### src/rtl/demux14_tdm_if.sv
// Bus bundle for the 1-to-4 TDM demultiplexer: serial sample input side
// plus the four rebuilt channels and their status pulses.
interface demux14_tdm_if #(
    parameter int DW = 8
);
    logic [DW-1:0] din;
    logic          din_valid;
    logic          sof;
    logic [DW-1:0] a;
    logic [DW-1:0] b;
    logic [DW-1:0] c;
    logic [DW-1:0] d;
    logic          frame_valid;
    logic          locked;
    logic          err;

    modport master (
        output din, din_valid, sof,
        input  a, b, c, d, frame_valid, locked, err
    );

    modport slave (
        input  din, din_valid, sof,
        output a, b, c, d, frame_valid, locked, err
    );
endinterface

### src/rtl/demux14_tdm.sv
// Time-division 1-to-4 demultiplexer: stages slots 0..2, then publishes all
// four channels together on the slot-3 sample, tracking frame sync with sof.
module demux14_tdm #(
    parameter int DW = 8
) (
    input  logic         clk,
    input  logic         rst,
    demux14_tdm_if.slave bus
);
    typedef enum logic {
        HUNT = 1'b0,
        SYNC = 1'b1
    } state_t;

    state_t        state;
    state_t        state_next;
    logic [1:0]    slot;
    logic [1:0]    slot_next;
    logic [DW-1:0] stage0;
    logic [DW-1:0] stage1;
    logic [DW-1:0] stage2;

    logic          wr_stage;
    logic [1:0]    wr_idx;
    logic          load_frame;
    logic          err_next;

    // State register
    always_ff @(posedge clk or posedge rst) begin
        if (rst) begin
            state <= HUNT;
            slot  <= 2'd0;
        end else begin
            state <= state_next;
            slot  <= slot_next;
        end
    end

    // Next-state logic
    always_comb begin
        state_next = state;
        slot_next  = slot;
        if (bus.din_valid) begin
            unique case (state)
                HUNT: begin
                    if (bus.sof) begin
                        state_next = SYNC;
                        slot_next  = 2'd1;
                    end
                end
                SYNC: begin
                    if (bus.sof && slot != 2'd0) begin
                        // Early frame start restarts the frame on this sample
                        slot_next = 2'd1;
                    end else if (!bus.sof && slot == 2'd0) begin
                        state_next = HUNT;
                        slot_next  = 2'd0;
                    end else begin
                        slot_next = slot + 2'd1;
                    end
                end
                default: begin
                    state_next = HUNT;
                    slot_next  = 2'd0;
                end
            endcase
        end
    end

    // Output / datapath control decode
    always_comb begin
        wr_stage   = 1'b0;
        wr_idx     = 2'd0;
        load_frame = 1'b0;
        err_next   = 1'b0;
        if (bus.din_valid) begin
            unique case (state)
                HUNT: begin
                    if (bus.sof) begin
                        wr_stage = 1'b1;
                        wr_idx   = 2'd0;
                    end
                end
                SYNC: begin
                    if (bus.sof && slot != 2'd0) begin
                        err_next = 1'b1;
                        wr_stage = 1'b1;
                        wr_idx   = 2'd0;
                    end else if (!bus.sof && slot == 2'd0) begin
                        err_next = 1'b1;
                    end else if (slot == 2'd3) begin
                        load_frame = 1'b1;
                    end else begin
                        wr_stage = 1'b1;
                        wr_idx   = slot;
                    end
                end
                default: begin
                    err_next = 1'b0;
                end
            endcase
        end
    end

    // Staging registers and published channels
    always_ff @(posedge clk or posedge rst) begin
        if (rst) begin
            stage0          <= '0;
            stage1          <= '0;
            stage2          <= '0;
            bus.a           <= '0;
            bus.b           <= '0;
            bus.c           <= '0;
            bus.d           <= '0;
            bus.frame_valid <= 1'b0;
            bus.err         <= 1'b0;
        end else begin
            if (wr_stage) begin
                unique case (wr_idx)
                    2'd0:    stage0 <= bus.din;
                    2'd1:    stage1 <= bus.din;
                    default: stage2 <= bus.din;
                endcase
            end
            if (load_frame) begin
                bus.a <= stage0;
                bus.b <= stage1;
                bus.c <= stage2;
                bus.d <= bus.din;
            end
            bus.frame_valid <= load_frame;
            bus.err         <= err_next;
        end
    end

    assign bus.locked = (state == SYNC);

endmodule

### src/flat_wrapper.sv
// flat-port wrapper written by rule: the top's interface ports become plain ports
module demux14_tdm_flat 
#(
    parameter int DW = 8
)
  (clk, rst, bus_din, bus_din_valid, bus_sof, bus_a, bus_b, bus_c, bus_d, bus_frame_valid, bus_locked, bus_err);
  demux14_tdm_if #(.DW(DW)) bus_i ();
  input  logic clk;
  input  logic rst;
  input wire logic [$bits(bus_i.din)-1:0] bus_din;
  input wire logic [$bits(bus_i.din_valid)-1:0] bus_din_valid;
  input wire logic [$bits(bus_i.sof)-1:0] bus_sof;
  output wire logic [$bits(bus_i.a)-1:0] bus_a;
  output wire logic [$bits(bus_i.b)-1:0] bus_b;
  output wire logic [$bits(bus_i.c)-1:0] bus_c;
  output wire logic [$bits(bus_i.d)-1:0] bus_d;
  output wire logic [$bits(bus_i.frame_valid)-1:0] bus_frame_valid;
  output wire logic [$bits(bus_i.locked)-1:0] bus_locked;
  output wire logic [$bits(bus_i.err)-1:0] bus_err;
  assign bus_i.din = bus_din;
  assign bus_i.din_valid = bus_din_valid;
  assign bus_i.sof = bus_sof;
  assign bus_a = bus_i.a;
  assign bus_b = bus_i.b;
  assign bus_c = bus_i.c;
  assign bus_d = bus_i.d;
  assign bus_frame_valid = bus_i.frame_valid;
  assign bus_locked = bus_i.locked;
  assign bus_err = bus_i.err;
  demux14_tdm #(.DW(DW)) u_core (.clk(clk), .rst(rst), .bus(bus_i));
endmodule
### config.mk
export PLATFORM = ihp-sg13g2
export DESIGN_NAME = demux14_tdm_flat
export DESIGN_NICKNAME = d
export VERILOG_FILES = /design/src/rtl/demux14_tdm_if.sv /design/src/rtl/demux14_tdm.sv /design/src/flat_wrapper.sv
export SDC_FILE = /design/constraint.sdc
export NUM_CORES = 1
export LEC_CHECK = 0
export ABC_AREA = 1
export BUFFER_PORTS_ARGS = -buffer_cell sg13g2_buf_2
export CAP_MARGIN = 0
export CORE_AREA = 18 18 143 146
export CTS_CLUSTER_SIZE = 5
export DETAILED_ROUTE_END_ITERATION = 16
export DIE_AREA = 0 0 161 164
export PLACE_DENSITY = 0.58
export SYNTH_ARGS = -nofsm -noshare
export SYNTH_HDL_FRONTEND = slang
export SYNTH_SLANG_ARGS = --single-unit
### constraint.sdc
create_clock -name clk -period 1.4 [get_ports clk]
set_input_delay 0.14 -clock clk [delete_from_list [all_inputs] [get_ports clk]]
set_output_delay 0.14 -clock clk [all_outputs]
set_load 0.05 [all_outputs]
==> summary.md, run 1 <==
| Metric | Value |
|---|---|
| Post-route non-filler standard cell count | between 300 and 400 |
| Static leakage | 638 nW |
| CTS Root Buffer Type | buf_4 |
| Required time worst endpoint | roughly 1.6 ns |
| Average cell area after synthesis | 19.3 um2 |
| YS warnings | 1 |
| Sequential cell area | 2990 um2 |
| Clk sink count | 61 |
| Syn nets | 265 |
| Pwr dens | roughly 1000 nW/um2 |
| Initial DRC Count | 92 |
| Tap Cells | 0 |
| Kind of critical path | in -> reg |
| Post CTS Setup Buffer Count | 0 |
| Core area | 15,500 um2 |
| Detailed Route WL | 8640 um |
| Final Util | 37.9% |
| Final Hold Fails | 0 |
| Critical path fanouts, max | 8 |
| Largest net degree at the start of global routing | 17 |
| Post-DR wirelength/cell | 25.1 um |
| Worst min-delay path class | in -> reg |
| Critical Path End Type | flip-flop |
| Worst Skew | 0.00455 ns |
| Antenna cells | 0 |
| Die ar. | 26,400 um2 |
| DRC violation count after routing | 0 |
| # fillers | 972 |
| Area occupied by multi-input gates | 1680 um2 |
| Number of global-route vias before repair | approximately 2,100 |
| DP HPWL | 6670 um |
| Final ANT Viol Nets | 0 |
| Final global-route overflow total | 0 |
| Layout area overhead | 20.1% |
| Number of synthesized register bits | 61 |
| Placed cell area | 5430 um2 |
| Worst slew pin tran | 0.228 ns |
| Clock-pin slew on the worst setup and hold paths | 0.03 ns |
| Port buffer count | 46 |
| Slew HR | 90.9% |
| Placed Cells | ~320 |
| Family with the most delay on the worst path | buffers and inverters |
| Critical path data arrival time | 1.32 ns |
| CTS H-tree lvls | 4 |
| Ys flop type | dfrbpq_1 |
| Failing checks | max-fanout violations |
| WL Metal2 | 4770 um |
| Vias/cell | 5.64 |
| CP peak stage delay | between 0.3 and 0.4 ns |
| Die Y | 164 um |
| Metal3 WL | between 3000 and 4000 um |
| Crit path buf inv count | 4 |
| Pins over their fanout limit | 1 |
| CP startpoint kind | primary input |
| Most frequent cells in the layout | nand2_2, dfrbpq_1, nand3_1, buf_2, nand2_1 |
| Die width | between 150 and 200 um |
| Overall Power | 0.00607 W |
| Clock latency on the worst-skew pair | 0.33 ns |
| # rows | 33 |
| Setup Viol. Count Final | 0 |
| CTS buffer count | 17 |
| Critical Path, Cell by Cell | dlygate4sd3_1 -> buf_2 -> nand2_2 -> nor2b_2 -> buf_1 -> buf_1 -> nand2_2 -> nand2_1 -> nand2_1 |
| R2R Setup Slk | 0.31 ns |
| Max Freq | 899 MHz |
| Setup TNS | 0 ns |
| Nets | between 300 and 400 |
| Status | finished, violations left |
| RePlAce Congestion | 0.487 |
| Mapped Area | ~4900 um2 |
| CP max-delay cell | dlygate4sd3_1 |
| Layout cell share with drive strength beyond 1 | 38.7% |
| Post-Synthesis Cells | between 200 and 300 |
| Period utilization | approximately 79% |
| CTS tree | built |
| Vias | around 1,900 |
| First-pass GRT wire length | 13,700 um |
| RSZ-0062 raised after global routing | no |
| Max Root-Sink Buffers | 2 |
| Initial antenna violation count | 0 |
| Most common cell after layout, fill and taps aside | nand2_2 |
| Max cap viols | 0 |
| Top Ports | 47 |
| Maximum vdd drop | roughly 0.036 V |
| Wire length on Metal4 | approximately 21 um |
| Initial Util | 31.5% |
| Post-synthesis sequential area ratio | 61.1% |
| Synth cell types | 16 |
| Final Critical Period | 1.11 ns |
| DRT Pass-1 Iters | 4 |
| Max Slew Vio Count | 0 |
| Tot GR Track Use | 4.76% |
| Finished Cell Area | 5880 um2 |
state kept, by name, indices dropped and copies added (netlist names):
| signal | cells |
|---|---|
| u_core.bus.a | 8 |
| u_core.bus.b | 8 |
| u_core.bus.c | 8 |
| u_core.bus.d | 8 |
| u_core.bus.err | 1 |
| u_core.bus.frame_valid | 1 |
| u_core.bus.locked | 1 |
| u_core.slot | 2 |
| u_core.stage0 | 8 |
| u_core.stage1 | 8 |
| u_core.stage2 | 8 |
power breakdown:
part / switching, W / internal (W)
clock network: 0.000484 / 0.000865
logic: 0.000943 / 0.000445
registers: 0.000211 / 0.00312
worst reg2reg max path: stages, from the launching register on:
cell	delay [ns]
dfrbpq_1	0.24
nand2_1	0.08
inv_1	0.11
buf_1	0.17
buf_1	0.19
nand3_1	0.13
nand2_2	0.05
layout make-up:
type,instances,area share (%)
timing repair buffer,84,13.0
inverter,7,0.679
multi-input combinational,172,28.5
clock inverter,3,0.278
sequential,61,50.9
clock buffer,17,6.67
metrics by stage:
stage / hold WS, ns / setup slack [ns]
floorplan: 0.237 / 0.389
global placement: 0.276 / 0.311
detailed placement: 0.280 / 0.317
CTS: 0.00355 / 0.319
global route: 0.00182 / 0.223
finish: 0.0302 / 0.288
cells by family after synthesis:
group	synth area share [%]
simple gates	30.2
flops	61.1
buf+inv	4.64
mux	2.97
compound gates	1.11
synthesized netlist by cell type (2+ instances only):
master / number / area (um2)
a21oi_1: 2 / 18.1
buf_2: 7 / 63.5
buf_8: 5 / 118
dfrbpq_1: 61 / 2990
inv_1: 7 / 38.1
mux2_1: 8 / 145
nand2_1: 41 / 298
nand2_2: 63 / 686
nand3_1: 48 / 435
nor3_1: 2 / 18.1
o21ai_1: 4 / 36.3
routing by layer:
layer | track usage (%) | vias up | share of wire (%)
Metal1 | - | 1056 | -
Metal2 | 11.8 | 877 | 55
Metal3 | 7.73 | 6 | 45
Metal4 | 0 | 0 | 0.24
Metal5 | 0 | - | 0
path summary, 6_finish.rpt:
kind | cells past startpoint | startpoint | endpoint
max in group asynchronous | 5 | rst | u_core.bus.d[5]$_DFFE_PP0P_
worst max register to register | 6 | u_core.slot[1]$_DFFE_PP0P_ | u_core.bus.b[1]$_DFFE_PP0P_
worst max-delay path | 9 | bus_din_valid | u_core.stage2[6]$_DFFE_PP0P_
worst min-delay path | 3 | bus_din[2] | u_core.stage2[2]$_DFFE_PP0P_
worst min register to register | 2 | u_core.bus.a[3]$_DFFE_PP0P_ | u_core.bus.a[3]$_DFFE_PP0P_
min in group asynchronous | 2 | rst | u_core.slot[0]$_DFFE_PP0P_
repair_timing:
item	4_1_cts	5_1_grt
hold buffers	0	2
endpoints found under the hold margin	0	2
gates resized for setup	0	0
Power figures use the tool's default switching activity.
==> inputs of run 2 (changes only) <==
==> constraint.sdc (replaced) <==
create_clock -name clk -period 0.9 [get_ports clk]
set_input_delay 0.09 -clock clk [delete_from_list [all_inputs] [get_ports clk]]
set_output_delay 0.09 -clock clk [all_outputs]
set_load 0.05 [all_outputs]
==> run 2 against run 1 <==
  * The run still ends with max-fanout violations unresolved
  * Count of clock-buffer cells in the layout increased by 12
  * Sequential power increased by 55%
  * Sequential cell count unchanged
  * Critical path type is now reg -> reg
==> summary.md, run 2 (synthesized netlist as in run 1, its figures left out) <==
| Metric | Value |
|---|---|
| R2R Setup Slk | 0.002 ns |
| Status | finished, violations left |
| Reg2Reg Depth | 6 |
| Initial Util | 31.5% |
| WL Metal2 | 5210 um |
| Worst min-delay path class | in -> reg |
| Slew HR | 90.7% |
| Reg2Reg Capture Point | u_core.bus.d[1]$_DFFE_PP0P_ |
| Worst slew pin tran | 0.233 ns |
| Max Root-Sink Buffers | 2 |
| Static leakage | 616 nW |
| Core area | 15,500 um2 |
| Post-DR wirelength/cell | roughly 25 um |
| # rows | 33 |
| Sequential cell area | between 2000 and 3000 um2 |
| Pwr dens | ~1500 nW/um2 |
| Final Critical Period | 0.898 ns |
| Clock latency on the worst-skew pair | 0.34 ns |
| Setup Viol. Count Final | 0 |
| Metal3 WL | 3970 um |
| DRT Pass-1 Iters | 4 |
| Critical Path, Cell by Cell | nand2_2 -> nor2b_2 -> buf_8 -> buf_16 -> nand3_1 -> nand2_2 |
| Placed Cells | 325 |
| Post-route non-filler standard cell count | 374 |
| Vias/cell | 5.39 |
| RSZ-0062 raised after global routing | yes |
| Hold Crit Endpoint | u_core.bus.err$_DFF_PP0_ |
| Family with the most delay on the worst path | simple AND/OR/NAND/NOR gates |
| Max cap viols | 0 |
| Detailed Route WL | 9290 um |
| Largest net degree at the start of global routing | 17 |
| Tap Cells | 0 |
| CTS H-tree lvls | 4 |
| Hold_sp | bus_din_valid |
| Maximum vdd drop | roughly 0.026 V |
| Initial DRC Count | 84 |
| Crit path buf inv count | 2 |
| Area occupied by multi-input gates | 1690 um2 |
| Die Y | 164 um |
| Kind of critical path | reg -> reg |
| Tot GR Track Use | 4.96% |
| Die width | 161 um |
| Worst Skew | 0.00366 ns |
| Layout area overhead | 29.9% |
| Failing checks | max-fanout violations |
| Hold Path Depth | 4 |
| Layout cell share with drive strength beyond 1 | 42.2% |
| # fillers | 967 |
| Nets | about 370 |
| Max Freq | 1110 MHz |
| Initial antenna violation count | 0 |
| CTS tree | built |
| Critical path fanouts, max | 7 |
| Clk sink count | about 60 |
| Max layer used | Metal4 |
| Final ANT Viol Nets | 0 |
| Wire length on Metal4 | 107 um |
| Final global-route overflow total | 0 |
| Final Util | 41.0% |
| DP HPWL | 6900 um |
| Period utilization | 99.7% |
| Most frequent cells in the layout | nand2_2, dfrbpq_1, buf_2, nand3_1, nand2_1 |
| RR Startpoint | u_core.bus.locked$_DFFE_PP0P_ |
| Required time worst endpoint | 1.11 ns |
| Vias | 2,016 |
| First-pass GRT wire length | 14,000 um |
| Antenna cells | 0 |
| Most common cell after layout, fill and taps aside | nand2_2 |
| RePlAce Congestion | about 0.49 |
| CTS buffer count | 17 |
| DRC violation count after routing | 0 |
| Critical path data arrival time | approximately 1.1 ns |
| CP peak stage delay | about 0.19 ns |
| CTS Root Buffer Type | buf_4 |
| CP startpoint kind | flip-flop |
| Clock-pin slew on the worst setup and hold paths | 0.03 ns |
| Port buffer count | 46 |
| CP max-delay cell | dfrbpq_2 |
| Max Slew Vio Count | 0 |
| Number of global-route vias before repair | 2,127 |
| Cell mode on critical path | nand2_2 |
| Pins over their fanout limit | 1 |
| Top Ports | 47 |
| Overall Power | 0.00979 W |
| Die ar. | 26,400 um2 |
| Critical Path End Type | flip-flop |
| Final Hold Fails | 0 |
-- run 2: cell count changes in the layout (fill, tap and decap cells not counted) --
cell / previous run / this run
buf_2: 47 / 53
dlygate4sd3_1: 2 / 8
buf_4: 1 / 7
nand2_2: 63 / 66
nand2_1: 41 / 38
buf_16: 0 / 1
inv_2: 1 / 2
dfrbpq_1: 61 / 59
buf_1: 32 / 37
dfrbpq_2: 0 / 2
buf_8: 19 / 25
inv_1: 9 / 8
-- run 2: metal layers --
metal   GRT usage [%]  vias up
Metal5              0        -
Metal4              0        0
Metal3           7.67       27
Metal2           12.8      886
Metal1              -     1103
-- run 2: report_power, final --
| part | switching, W | internal, W |
|---|---|---|
| clock network | 0.000811 | 0.00150 |
| logic | 0.00150 | 0.000800 |
| registers | 0.000323 | 0.00485 |
| total | 0.00264 | 0.00715 |
-- run 2: worst max path at each step --
stage / start / to / slack, ns / cells after the start
after floorplan: u_core.bus.locked$_DFFE_PP0P_ / u_core.bus.a[5]$_DFFE_PP0P_ / -0.01 / 7
after global placement: u_core.slot[0]$_DFFE_PP0P_ / u_core.bus.d[1]$_DFFE_PP0P_ / 0.002 / 5
after detailed placement: u_core.slot[0]$_DFFE_PP0P_ / u_core.bus.d[1]$_DFFE_PP0P_ / -0.009 / 5
after CTS: u_core.slot[0]$_DFFE_PP0P_ / u_core.bus.d[5]$_DFFE_PP0P_ / -0.009 / 6
after global routing: u_core.bus.locked$_DFFE_PP0P_ / u_core.stage1[4]$_DFFE_PP0P_ / -0.04 / 6
final: u_core.bus.locked$_DFFE_PP0P_ / u_core.bus.d[1]$_DFFE_PP0P_ / 0.002 / 6
-- run 2: what timing repair did --
item	CTS	global route
pin swaps	1	6
hold buffers	8	0
gates resized for setup	2	19
setup buffers	1	8
endpoints found under the setup margin	6	44
endpoints found under the hold margin	29	0
-- run 2: worst register-to-register path, stage by stage, from the launching register on --
cell and delay [ns]:
dfrbpq_2 0.19, nand2_2 0.05, nor2b_2 0.14, buf_8 0.13, buf_16 0.08, nand3_1 0.14, nand2_2 0.05
-- run 2: final cells by class --
class / count / area share (%)
Clock buffer: 29 / 7.54
Clock inverter: 3 / 0.257
Inverter: 7 / 0.657
Multi-Input combinational cell: 172 / 26.6
Sequential cell: 61 / 47.1
Timing Repair Buffer: 102 / 17.9
-- run 2: per-stage QoR --
step                TNS (ns)  hold WS, ns  setup WS (ns)  area (um2)
CTS                  -0.0369      0.00403       -0.00896        6170
global placement           0        0.276        0.00236        5530
floorplan             -0.353        0.187        -0.0126        4900
finish                     0       0.0103        0.00244        6350
global route          -0.425      0.00146        -0.0370        6350
detailed placement  -0.00965        0.280       -0.00896        5530
